===== config.mk =====
export PLATFORM = ihp-sg13g2
export DESIGN_NAME = stage_fetch
export DESIGN_NICKNAME = d
export VERILOG_FILES = /design/src/rtl/stage_fetch_pkg.sv /design/src/rtl/stage_fetch_pc_register.sv /design/src/rtl/stage_fetch.sv
export SDC_FILE = /design/constraint.sdc
export NUM_CORES = 1
export LEC_CHECK = 0
export ABC_AREA = 1
export BUFFER_PORTS_ARGS = -buffer_cell sg13g2_buf_2
export CORE_UTILIZATION = 50
export DETAILED_ROUTE_END_ITERATION = 8
export PLACE_DENSITY = 0.86
export SKIP_LAST_GASP = 1
export SYNTH_ARGS = -nofsm -noshare
export SYNTH_HDL_FRONTEND = slang
export SYNTH_SLANG_ARGS = --single-unit

===== constraint.sdc =====
create_clock -name clk -period 4.73 [get_ports clk]
set_input_delay 1.1825 -clock clk [delete_from_list [all_inputs] [get_ports clk]]
set_output_delay 1.1825 -clock clk [all_outputs]
set_load 0.03 [all_outputs]

===== src/rtl/stage_fetch_pkg.sv =====
// Shared core definitions for the fetch stage: FSM state type, default
// constants and the PC increment helper.
package stage_fetch_pkg;

   typedef enum logic [1:0] {
      S_REQ  = 2'd0,
      S_WAIT = 2'd1,
      S_HOLD = 2'd2
   } fetch_state_t;

   localparam logic [31:0] DEFAULT_RESET_PC  = 32'h0000_0000;
   localparam logic [31:0] DEFAULT_NOP_INSTR = 32'h0000_0000;
   localparam logic [31:0] PC_STEP           = 32'd4;

   // Sequential successor of a PC, wrapping modulo 2^32.
   function automatic logic [31:0] pc_next(input logic [31:0] pc);
      return pc + PC_STEP;
   endfunction

endpackage


===== src/rtl/stage_fetch_pc_register.sv =====
// Fetch PC register: sequential advance, immediate redirect, and a pending
// redirect slot used while the current request is still being presented.
module pc_register
   import stage_fetch_pkg::*;
#(
   parameter logic [31:0] RESET_PC = DEFAULT_RESET_PC
) (
   input  logic        clk,
   input  logic        rst_n,
   input  logic        redirect,
   input  logic [31:0] target,
   input  logic        req_blocked,
   input  logic        req_accept,
   input  logic        advance,
   output logic [31:0] pc,
   output logic        pend_valid
);

   logic [31:0] pend_target;

   // While a request is blocked the address must stay put, so a redirect is
   // parked and applied on the acceptance edge instead.
   always_ff @(posedge clk or negedge rst_n) begin
      if (!rst_n) begin
         pc          <= RESET_PC;
         pend_valid  <= 1'b0;
         pend_target <= '0;
      end else if (redirect && req_blocked) begin
         pend_valid  <= 1'b1;
         pend_target <= target;
      end else if (redirect) begin
         pc          <= target;
         pend_valid  <= 1'b0;
      end else if (pend_valid && req_accept) begin
         pc          <= pend_target;
         pend_valid  <= 1'b0;
      end else if (advance) begin
         pc          <= pc_next(pc);
      end
   end

endmodule


===== src/rtl/stage_fetch.sv =====
// Instruction fetch stage: Avalon-MM read master with a single outstanding
// request, a one-entry return buffer and the IF/DE pipeline register.
module stage_fetch
   import stage_fetch_pkg::*;
#(
   parameter logic [31:0] RESET_PC  = DEFAULT_RESET_PC,
   parameter logic [31:0] NOP_INSTR = DEFAULT_NOP_INSTR
) (
   input  logic        clk,
   input  logic        rst_n,
   output logic        imem_read,
   output logic [31:0] imem_address,
   input  logic        imem_waitrequest,
   input  logic [31:0] imem_readdata,
   input  logic        imem_readdatavalid,
   input  logic        de_stall,
   input  logic        de_clear,
   input  logic        ex_pc_src,
   input  logic [31:0] ex_pc_target,
   output logic [31:0] de_instr,
   output logic [31:0] de_pc,
   output logic [31:0] de_pc_plus4
);

   fetch_state_t state;
   logic         discard;
   logic         buf_valid;
   logic [31:0]  buf_word;
   logic [31:0]  buf_pc;
   logic [31:0]  pc;
   logic         pend_valid;

   logic         in_req;
   logic         in_wait;
   logic         in_hold;
   logic         req_accept;
   logic         req_blocked;
   logic         rdv_wait;
   logic         ready;
   logic         load_word;
   logic         consume;
   logic [31:0]  rdy_word;
   logic [31:0]  rdy_pc;

   assign in_req      = (state == S_REQ);
   assign in_wait     = (state == S_WAIT);
   assign in_hold     = (state == S_HOLD);
   assign req_accept  = in_req && !imem_waitrequest;
   assign req_blocked = in_req && imem_waitrequest;
   assign rdv_wait    = in_wait && imem_readdatavalid;

   // A word is ready from the buffer, or bypassed on its return cycle.
   assign ready     = (in_hold && buf_valid) || (rdv_wait && !discard);
   // A redirect in the same cycle wins over delivering the old-path word.
   assign load_word = ready && !ex_pc_src;
   assign consume   = load_word && !de_stall && !de_clear;
   assign rdy_word  = in_hold ? buf_word : imem_readdata;
   assign rdy_pc    = in_hold ? buf_pc   : pc;

   assign imem_read    = in_req;
   assign imem_address = pc;

   pc_register #(
      .RESET_PC (RESET_PC)
   ) u_pc (
      .clk         (clk),
      .rst_n       (rst_n),
      .redirect    (ex_pc_src),
      .target      (ex_pc_target),
      .req_blocked (req_blocked),
      .req_accept  (req_accept),
      .advance     (consume),
      .pc          (pc),
      .pend_valid  (pend_valid)
   );

   // Fetch FSM with discard tracking and the one-entry return buffer.
   always_ff @(posedge clk or negedge rst_n) begin
      if (!rst_n) begin
         state     <= S_REQ;
         discard   <= 1'b0;
         buf_valid <= 1'b0;
         buf_word  <= '0;
         buf_pc    <= '0;
      end else begin
         case (state)
            S_REQ: begin
               if (req_accept) begin
                  state   <= S_WAIT;
                  // Request for a stale pc: its data must be dropped.
                  discard <= ex_pc_src || pend_valid;
               end
            end
            S_WAIT: begin
               if (imem_readdatavalid) begin
                  discard <= 1'b0;
                  if (ex_pc_src || discard || consume) begin
                     state <= S_REQ;
                  end else begin
                     state     <= S_HOLD;
                     buf_valid <= 1'b1;
                     buf_word  <= imem_readdata;
                     buf_pc    <= pc;
                  end
               end else if (ex_pc_src) begin
                  discard <= 1'b1;
               end
            end
            S_HOLD: begin
               if (ex_pc_src || consume) begin
                  state     <= S_REQ;
                  buf_valid <= 1'b0;
               end
            end
            default: state <= S_REQ;
         endcase
      end
   end

   // IF/DE register: clear, then stall, then word, otherwise a bubble.
   always_ff @(posedge clk or negedge rst_n) begin
      if (!rst_n) begin
         de_instr    <= NOP_INSTR;
         de_pc       <= '0;
         de_pc_plus4 <= '0;
      end else if (de_clear) begin
         de_instr    <= NOP_INSTR;
         de_pc       <= '0;
         de_pc_plus4 <= '0;
      end else if (de_stall) begin
         de_instr    <= de_instr;
      end else if (load_word) begin
         de_instr    <= rdy_word;
         de_pc       <= rdy_pc;
         de_pc_plus4 <= pc_next(rdy_pc);
      end else begin
         de_instr    <= NOP_INSTR;
         de_pc       <= '0;
         de_pc_plus4 <= '0;
      end
   end

endmodule


# Word-level counts from Yosys, hierarchy flattened

Index checks and enable logic that the tools add are counted.

Bits in registers: 229
Latch bits: 0
Memory bits (writable): 0
ROM bits: 0
Input port bits: 71
Output and inout port bits: 129
Memories kept: 0

Add/sub/neg operators: 2
Multipliers: 0
Div/mod/pow operators: 0
Magnitude comparators: 0
Equal/unequal tests: 8
Shift operators: 0
Mux-type cells: 30
Bitwise logic cells: 2
Reductions and logical operators: 30

Operators by type and width:

| kind                                                   | number |
|---|---|
| 2-to-1 mux 32 bit                                      | 14 |
| adder 32 x 3 -> 32 bit (second input constant)         | 2 |
| logical AND 1 bit                                      | 10 |
| 2-to-1 mux 1 bit                                       | 9 |
| AND reduction 3 bit                                    | 3 |
| 2-to-1 mux 2 bit                                       | 4 |
| inequality test 2 x 1 -> 1 bit (second input constant) | 3 |
| one-hot mux 2 bit (3 select lines)                     | 1 |
| nonzero test 3 bit                                     | 2 |
| zero test 1 bit                                        | 5 |
| logical OR 1 bit                                       | 5 |
| inequality test 2 bit (second input constant)          | 2 |
| one-hot mux 1 bit (2 select lines)                     | 2 |
| AND reduction 4 bit                                    | 1 |
| nonzero test 2 bit                                     | 2 |
| inequality test 3 bit (second input constant)          | 1 |
| equality test 2 x 1 -> 1 bit (second input constant)   | 1 |
| equality test 2 bit (second input constant)            | 1 |
| zero test 2 bit                                        | 1 |
| NOT 1 bit                                              | 2 |
| AND reduction 2 bit                                    | 1 |

# Logic depth before layout (Yosys ltp)

Gate-level depths: netlist of the first run.

Word-level depth: 11
Gate-level depth with buffers: 25

# By module

A second synthesis of the first run with hierarchy kept.

Cell total of the unflattened synthesis: 1291
Area, all modules: 20077.9 um2

Modules (own cells, without submodules):

| module      | instances | cells an instance | area an instance (um2) | seq. area each (um2) |
|---|---|---|---|---|
| stage_fetch | 1         | 876               | 13666.0                | 7936.2 |
| pc_register | 1         | 415               | 6411.9                 | 3184.3 |

# Worst setup path after synthesis of the first run

OpenSTA, ideal clock, no wires.

Kind: input -> register
Start point: input port imem_readdatavalid
End point: register u_pc.pc[7]
Data arrival time: 2.371 ns
Data required time: 4.603 ns
Slack: 2.232 ns
Stages: 11
Path through: inv_1 -> nor4_1 -> a21o_1 -> nand2_1 -> nor2_1 -> buf_1 -> inv_1 -> a21oi_1 -> buf_1 -> buf_1 -> a21oi_1

Longest elaborated chain between the ends: 8

RTL lines:

| what                                 | line                          | RTL |
|---|---|---|
| start: declaration                   | stage_fetch.sv:15             | `input logic imem_readdatavalid,` |
| logical AND 1 bit                    | stage_fetch.sv:50             | `assign rdv_wait = in_wait && imem_readdatavalid;` |
| logical AND 1 bit                    | stage_fetch.sv:53             | `assign ready = (in_hold && buf_valid) \|\| (rdv_wait && !discard);` |
| logical OR 1 bit                     | stage_fetch.sv:53             |  |
| logical AND 1 bit                    | stage_fetch.sv:55             | `assign load_word = ready && !ex_pc_src;` |
| logical AND 1 bit (2 in a row)       | stage_fetch.sv:56             | `assign consume = load_word && !de_stall && !de_clear;` |
| nonzero test 3 bit (no source line)  | --                            |  |
| AND reduction 2 bit (no source line) | --                            |  |
| end signal: assignment               | stage_fetch_pc_register.sv:32 | `pc <= target;` |
| end signal: assignment               | stage_fetch_pc_register.sv:35 | `pc <= pend_target;` |
| end signal: assignment               | stage_fetch_pc_register.sv:38 | `pc <= pc_next(pc);` |
| end: declaration                     | stage_fetch_pc_register.sv:15 | `output logic [31:0] pc,` |

No other way between the ends.
A chain may end at the register's enable or synchronous reset.

# Worst setup path after layout of the first run

Start point: register state[1]
End point: register de_pc_plus4[30]

Longest elaborated chain between the ends: 8
Elaborated cells between the ends (all ways): 12
Those cells by class: add/sub (1); eq/ne (2); mux (4); reduce/logical (5)

RTL lines:

| what                                                           | line               | RTL |
|---|---|---|
| start: declaration                                             | stage_fetch.sv:25  | `fetch_state_t state;` |
| start signal: assignment                                       | stage_fetch.sv:80  | `state <= S_REQ;` |
| start signal: assignment                                       | stage_fetch.sv:89  | `state <= S_WAIT;` |
| start signal: assignment                                       | stage_fetch.sv:98  | `state <= S_REQ;` |
| branches (longest 5 deep; another with adder 32 x 3 -> 32 bit) | --                 |  |
| 2-to-1 mux 32 bit (*)                                          | stage_fetch.sv:132 | `end else if (load_word) begin` |
| 2-to-1 mux 32 bit (*)                                          | stage_fetch.sv:130 | `end else if (de_stall) begin` |
| 2-to-1 mux 32 bit (*)                                          | stage_fetch.sv:126 | `end else if (de_clear) begin` |
| end signal: assignment                                         | stage_fetch.sv:135 | `de_pc_plus4 <= pc_next(rdy_pc);` |
| end: declaration                                               | stage_fetch.sv:22  | `output logic [31:0] de_pc_plus4` |

Every way passes the cells marked *. The select of a mux whose other input is x is not followed.

==> results.tsv, run 1 <==
stage	metric	value	unit
status	outcome	completed	
logic_synthesis	Avg Synthesized Cell Area	15.4	um^2
logic_synthesis	Seq cells post-synth	227	
sta	worst clock skew	0.00343	ns
critical_path	cell family with most CP delay	simple AND/OR/NAND/NOR gates	
pwr	Power Internal	0.00481	W
sta	final setup violation count	0	
final_layout	fin nets	1664	
clock_network	clock root buffer master	buf_8	
clock_network	Num CTS Buffers	38	
drt	DRC	0	
drt	routed wl Metal3	19600	um
grt	global-route usage over all layers	10.1	%
placement	dpl ws	1.28	ns
logic_synthesis	Yosys warning count	1	
placement	GP Congestion	0.521	
drt	Routed WL	43100	um
critical_path	Worst path max stage delay	0.31	ns
critical_path	crit path capture type	register	
drt	DRT iter0 DRCs	754	
grt	global route overflow	0	
critical_path	CP max FO	8	
clock_network	TritonCTS sink count	227	
clock_network	CTS tree	done	
floorplan	die area	55300	um^2
final_layout	diode count	0	
sta	max-fanout violation count	0	
pwr	Sw Pwr	0.00146	W
pwr	switching power share of the total	23.3	%
sta	worst rel slew slack	83.7	%
logic_synthesis	syn nets	1372	
final_layout	share of post-route cells with drive strength above 1	16.6	%
logic_synthesis	post-synthesis sequential area ratio	55.6	%
floorplan	Core Area	39200	um^2
sta	Hold Fails Final Rpt	0	
pwr	Static Leak	1120	nW
critical_path	CP most frequent cell	nor3_2	
pwr	Peak VDD IR	5710	uV
clock_network	clk slew on worst S/H paths	0.02	ns
final_layout	commonest non-fill, non-tap cell in the layout	nand2_1	
pwr	Pwr Density	263	nW/um^2
sta	f_max	0.316	GHz
drt	via count	9849	
floorplan	io pins	200	
clock_network	hold_buf cts	0	
pwr	sequential share of power	55.2	%
grt	first-pass GRT wire length	66200	um
clock_network	H-tree Lvls	3	
sta	Slew Viols, Final	0	
floorplan	DIE WIDTH	235	um
clock_network	Worst-Skew Late Latency	0.29	ns
floorplan	die height	235	um
drt	post-route ant nets	0	
logic_synthesis	Yosys cell types	26	
critical_path	critical path, cell by cell	nand2_2 -> buf_1 -> buf_1 -> o21ai_1 -> nor3_2 -> nand4_1 -> nor3_2 -> nand4_1 -> nor3_2 -> nand4_1 -> nor3_2 -> nand4_1 -> nor3_2 -> nand3_1 -> nand2_1 -> nand3_1 -> nand2_1	
placement	Port-buffer cells	199	
pwr	clock power share	27.5	%
grt	antenna violations before repair	0	
pwr	Logic pwr share	17.3	%
sta	setup TNS	0	ns
critical_path	crit path launch type	register	
drt	drt wl/cell	27.0	um
floorplan	Rows	52	
floorplan	Initial Utilization	51.0	%
grt	vias in the first global route	9781	
final_layout	most frequent cells in the layout	nand2_1 (279), o21ai_1 (261), dfrbpq_1 (227)	
drt	First-pass DRT Iterations	5	
final_layout	Final Util	60.8	%
sta	final setup margin	1.57	ns
final_layout	final instance area	23900	um^2
drt	wire length on Metal2	21800	um
drt	Metal4 wire len	1650	um
logic_synthesis	mapped cell area	20000	um^2
drt	DR vias/cell	6.17	
sta	Tmin final	3.16	ns
clock_network	Max clock buf depth	3	
critical_path	WS Path Type	reg2reg	
critical_path	Worst Path Arrival	3.33	ns
logic_synthesis	Post-Synthesis Cells	1301	
clock_network	post-CTS setup buffer count	0	
grt	largest net degree at the start of global routing	9	
critical_path	crit path max-delay cell type	nand4_1	
sta	Slew @ Worst Pin	0.409	ns
final_layout	Area Growth Syn to Fin	19.3	%
run	total of max-cap violations	0	
clock_network	PostCTS Resize Cnt	0	
critical_path	crit path buf inv count	2	
critical_path	Worst Path Required	4.90	ns
sta	Final period util	66.8	%
placement	HPWL Detailed	34300	um
sta	RSZ-0062 raised after global routing	false	
floorplan	Tap Cells	0	
worst_hold_path	Worst Hold Class	reg2reg	
placement	DP Area	22200	um^2
logic make-up (layout without fill, tap and decap cells):
kind of cell | after synthesis | after routing | share of synthesized area (%)
buffers and inverters | 236 | 530 | 7.40
and+or+nand+nor | 466 | 466 | 18.6
DFF | 227 | 227 | 55.6
AOI/OAI and AO/OA | 352 | 352 | 16.7
muxes | 17 | 17 | 1.54
xor gates and xnor gates | 3 | 3 | 0.218
state kept, by name (all words and copies together), names as in the netlist:
signal and cells:
de_instr 32, buf_pc 32, discard 1, de_pc_plus4 30
state 2, buf_word 32, buf_valid 1, u_pc.pc 32
de_pc 32, u_pc.pend_valid 1, u_pc.pend_target 32
cells in the mapped netlist:
master | number | share of area, %
nand2b_1 | 21 | 0.95
nor2b_1 | 1 | 0.045
inv_1 | 153 | 4.2
inv_4 | 1 | 0.054
buf_1 | 78 | 2.8
buf_4 | 1 | 0.073
nor3_2 | 8 | 0.65
a22oi_1 | 7 | 0.38
dfrbpq_1 | 227 | 56
nand3b_1 | 2 | 0.13
nor4_1 | 1 | 0.054
nor2_1 | 55 | 2.0
mux2_1 | 17 | 1.5
a21o_1 | 35 | 2.2
nand4_1 | 10 | 0.54
nand2_2 | 7 | 0.38
nor3_1 | 10 | 0.45
a21oi_1 | 49 | 2.2
buf_2 | 1 | 0.045
nor2_2 | 6 | 0.33
o21ai_1 | 261 | 12
xnor2_1 | 3 | 0.22
buf_8 | 2 | 0.24
nand2_1 | 279 | 10
nand3_1 | 65 | 2.9
and2_1 | 1 | 0.045
power groups by stage:
stage                     clock network, W  logic (W)  registers (W)
final                              0.00173    0.00108        0.00347
after global routing               0.00180    0.00121        0.00350
after CTS                          0.00173    0.00109        0.00346
after detailed placement                 0    0.00107        0.00348
after global placement                   0    0.00102        0.00347
after floorplan                          0   0.000632        0.00353
final cells by class:
cell class                      count  area [um^2]
Clock buffer                       42         1710
Fill cell                        1993        15400
Inverter                          154          844
Multi-Input combinational cell    838         7420
Sequential cell                   227        11100
Timing Repair Buffer              334         2790
metal layers:
metal | share of wire, % | global-route usage, % | vias up
Metal4 | 3.8 | 0.134 | 4
Metal3 | 45 | 16.5 | 282
Metal1 | - | - | 5024
Metal2 | 51 | 24.4 | 4539
Metal5 | 0.039 | 0 | -
worst register-to-register path: stages, from the launching register on:
cell and delay (ns):
dfrbpq_1 0.22, nand2_2 0.08, buf_1 0.16, buf_1 0.20
o21ai_1 0.19, nor3_2 0.14, nand4_1 0.24, nor3_2 0.14
nand4_1 0.26, nor3_2 0.19, nand4_1 0.31, nor3_2 0.14
nand4_1 0.24, nor3_2 0.20, nand3_1 0.14, nand2_1 0.06
nand3_1 0.08, nand2_1 0.04
worst paths after layout:
check	startpoint	endpoint	slack, ns	cells after the start
min in group asynchronous	rst_n	u_pc.pend_target[20]	1.27	2
worst min register to register	de_instr[10]	de_instr[10]	0.29	2
max in group asynchronous	rst_n	de_instr[22]	2.60	5
worst max register to register	state[1]	de_pc_plus4[30]	1.57	17
worst max-delay path	state[1]	de_pc_plus4[30]	1.57	17
worst min-delay path	de_instr[10]	de_instr[10]	0.29	2
through the flow:
stage          std cells  hold slack (ns)  total power (W)
4_1_cts             1595            0.289          0.00628
3_5_place_dp        1553            0.281          0.00455
5_1_grt             1595            0.300          0.00651
6_report            1595            0.287          0.00628
2_1_floorplan       1301            0.266          0.00416
3_3_place_gp        1553            0.277          0.00449
Note: power is estimated with default switching activity, not from simulation.
==> run 2, diff against run 1 <==
PLACE_DENSITY = 0.89   (was 0.86)
clock period = 2.65 ns   (was 4.73 ns; I/O delays follow)
==> results.tsv, run 2 (synthesis gave the netlist of run 1 again) <==
stage	metric	value	unit	change
status	outcome	finished with violations		was completed
status	failing checks	negative setup slack		
pwr	Static Leak	1090	nW	was 1120 nW
critical_path	Worst path max stage delay	0.19	ns	was 0.31 ns
drt	via count	10200		was 9,849
final_layout	commonest non-fill, non-tap cell in the layout	nand2_1		unchanged
final_layout	area of the multi-input gates	7450	um^2	was 7420 um^2
final_layout	Post-Layout Cell Count	1667		was 1,595
sta	Slew Viols, Final	0		unchanged
critical_path	CP max FO	5		was 8
floorplan	Tap Cells	0		unchanged
pwr	Sw Pwr	0.00267	W	was 0.00146 W
grt	antenna violations before repair	0		unchanged
final_layout	diode count	0		unchanged
final_layout	Sequential Area	11100	um^2	about the same
sta	Tmin final	2.67	ns	was 3.16 ns
final_layout	# fillers	1954		was 1,993
clock_network	H-tree Lvls	3		unchanged
drt	DRC	0		unchanged
pwr	Logic pwr share	18.0	%	was 17.3%
pwr	sequential share of power	54.8	%	was 55.2%
pwr	Pwr Density	460	nW/um^2	was 263 nW/um^2
sta	worst clock skew	0.00850	ns	was 0.00343 ns
sta	RSZ-0062 raised after global routing	true		was false
grt	vias in the first global route	9925		was 9,781
drt	DR vias/cell	6.11		was 6.17
worst_hold_path	Worst Hold Class	reg2reg		unchanged
clock_network	CTS tree	done		unchanged
drt	post-route ant nets	0		unchanged
final_layout	Area Growth Syn to Fin	22.8	%	was 19.3%
run	total of max-cap violations	0		unchanged
final_layout	Final Util	62.6	%	was 60.8%
drt	DRT iter0 DRCs	779		was 754
grt	global route overflow	0		unchanged
sta	Final period util	101	%	was 66.8%
critical_path	WS Path Type	reg2reg		unchanged
grt	global-route usage over all layers	10.4	%	was 10.1%
clock_network	TritonCTS sink count	227		unchanged
floorplan	DIE WIDTH	235	um	unchanged
clock_network	Max clock buf depth	3		unchanged
drt	drt wl/cell	27.1	um	was 27.0 um
critical_path	cell family with most CP delay	simple AND/OR/NAND/NOR gates		unchanged
clock_network	clock root buffer master	buf_8		unchanged
sta	Slew @ Worst Pin	0.331	ns	was 0.409 ns
placement	HPWL Detailed	34600	um	was 34,300 um
sta	final setup violation count	1		was 0
pwr	switching power share of the total	23.6	%	was 23.3%
critical_path	crit path buf inv count	1		was 2
clock_network	hold_buf cts	0		unchanged
floorplan	die height	235	um	unchanged
pwr	clock power share	27.2	%	was 27.5%
placement	placed cells	1586		was 1,553
critical_path	crit path launch type	register		unchanged
critical_path	crit path capture type	register		unchanged
sta	worst rel slew slack	86.8	%	was 83.7%
pwr	overall power	0.0113	W	was 0.00628 W
critical_path	crit path max-delay cell type	dfrbpq_1		was nand4_1
final_layout	share of post-route cells with drive strength above 1	18.3	%	was 16.6%
grt	largest net degree at the start of global routing	9		unchanged
critical_path	CP most frequent cell	nand2_2		was nor3_2
floorplan	Rows	52		unchanged
floorplan	Initial Utilization	51.0	%	unchanged
final_layout	most frequent cells in the layout	nand2_1 (271), o21ai_1 (261), dfrbpq_1 (224)		was nand2_1 (279), o21ai_1 (261), dfrbpq_1 (227)
sta	Hold Fails Final Rpt	0		unchanged
sta	f_max	0.374	GHz	was 0.316 GHz
floorplan	io pins	200		unchanged
drt	First-pass DRT Iterations	5		unchanged
clock_network	Worst-Skew Late Latency	0.29	ns	about the same
critical_path	Worst Path Arrival	2.85	ns	was 3.33 ns
placement	GP Congestion	0.506		was 0.521
critical_path	Worst Path Required	2.82	ns	was 4.90 ns
final_layout	fin nets	1736		was 1,664
drt	Routed WL	45100	um	was 43,100 um
floorplan	Core Area	39200	um^2	unchanged
floorplan	die area	55300	um^2	unchanged
sta	final setup margin	-0.0249	ns	was 1.57 ns
pwr	Power Internal	0.00864	W	was 0.00481 W
clock_network	clk slew on worst S/H paths	0.03	ns	was 0.02 ns
grt	first-pass GRT wire length	67900	um	was 66,200 um
pwr	Peak VDD IR	8020	uV	was 5710 uV
placement	Port-buffer cells	199		unchanged
sta	max-fanout violation count	0		unchanged
clock_network	Num CTS Buffers	38		unchanged
run 2: layout make-up:
| type | instances | area share (%) |
|---|---|---|
| clock buffer | 42 | 6.95 |
| inverter | 154 | 3.43 |
| multi-input combinational | 838 | 30.3 |
| sequential | 227 | 45.3 |
| timing repair buffer | 406 | 14.0 |
run 2: final timing paths:
kind | from | end | slack [ns] | depth (start not counted)
min in group asynchronous | rst_n | u_pc.pc[11] | 0.65 | 1
max in group asynchronous | rst_n | u_pc.pend_target[3] | 1.25 | 4
setup / recovery | u_pc.pc[2] | u_pc.pc[31] | -0.02 | 25
hold / removal | de_instr[3] | de_instr[3] | 0.29 | 2
hold reg to reg | de_instr[3] | de_instr[3] | 0.29 | 2
setup reg to reg | u_pc.pc[2] | u_pc.pc[31] | -0.02 | 25
run 2: metal layers:
| metal | up-vias | GRT usage [%] | wire length (um) |
|---|---|---|---|
| Metal1 | 5162 | - | - |
| Metal2 | 4671 | 25.6 | 23200 |
| Metal3 | 345 | 16.6 | 19800 |
| Metal4 | 9 | 0.213 | 2050 |
| Metal5 | - | 0 | 53 |
run 2: power groups by stage:
stage	Combinational, W	Sequential (W)	Clock (W)
detailed placement	0.00196	0.00622	0
CTS	0.00199	0.00619	0.00309
floorplan	0.00113	0.00629	0
global route	0.00226	0.00626	0.00321
finish	0.00204	0.00620	0.00308
global placement	0.00188	0.00618	0
run 2: worst register-to-register path: stages (launching register included):
cell and delay, ns:
dfrbpq_1 0.19, nand2_2 0.07, nor2_2 0.09, nand2_2 0.07, nor2_2 0.09, nand2_2 0.07
nor2_2 0.09, nand2_2 0.07, nor2_2 0.08, nand2_2 0.09, nor2_2 0.09, nand2_2 0.11
nor3_2 0.16, nand2_2 0.11, nor2_2 0.09, nand2_2 0.10, nor3_2 0.17, nand4_1 0.13
buf_2 0.12, nor3_2 0.16, nand3_1 0.16, nand2_1 0.06, nand3_1 0.08, nand2_1 0.05
nand2_1 0.05, nand2_1 0.03
run 2: repair_timing:
action	4_1_cts	5_1_grt
pin swaps	1	25
setup buffers	2	37
resized for setup	0	19
setup endpoints to repair	2	17
run 2: stage by stage:
step                hold slack, ns   TNS (ns)  instance area, um^2  setup WS, ns
floorplan                    0.266          0                20000         0.250
global placement             0.277          0                22500         0.149
CTS                          0.290          0                24200        0.0376
detailed placement           0.280  -0.000492                22500     -0.000492
finish                       0.287    -0.0249                24600       -0.0249
global route                 0.296      -1.22                24600        -0.217
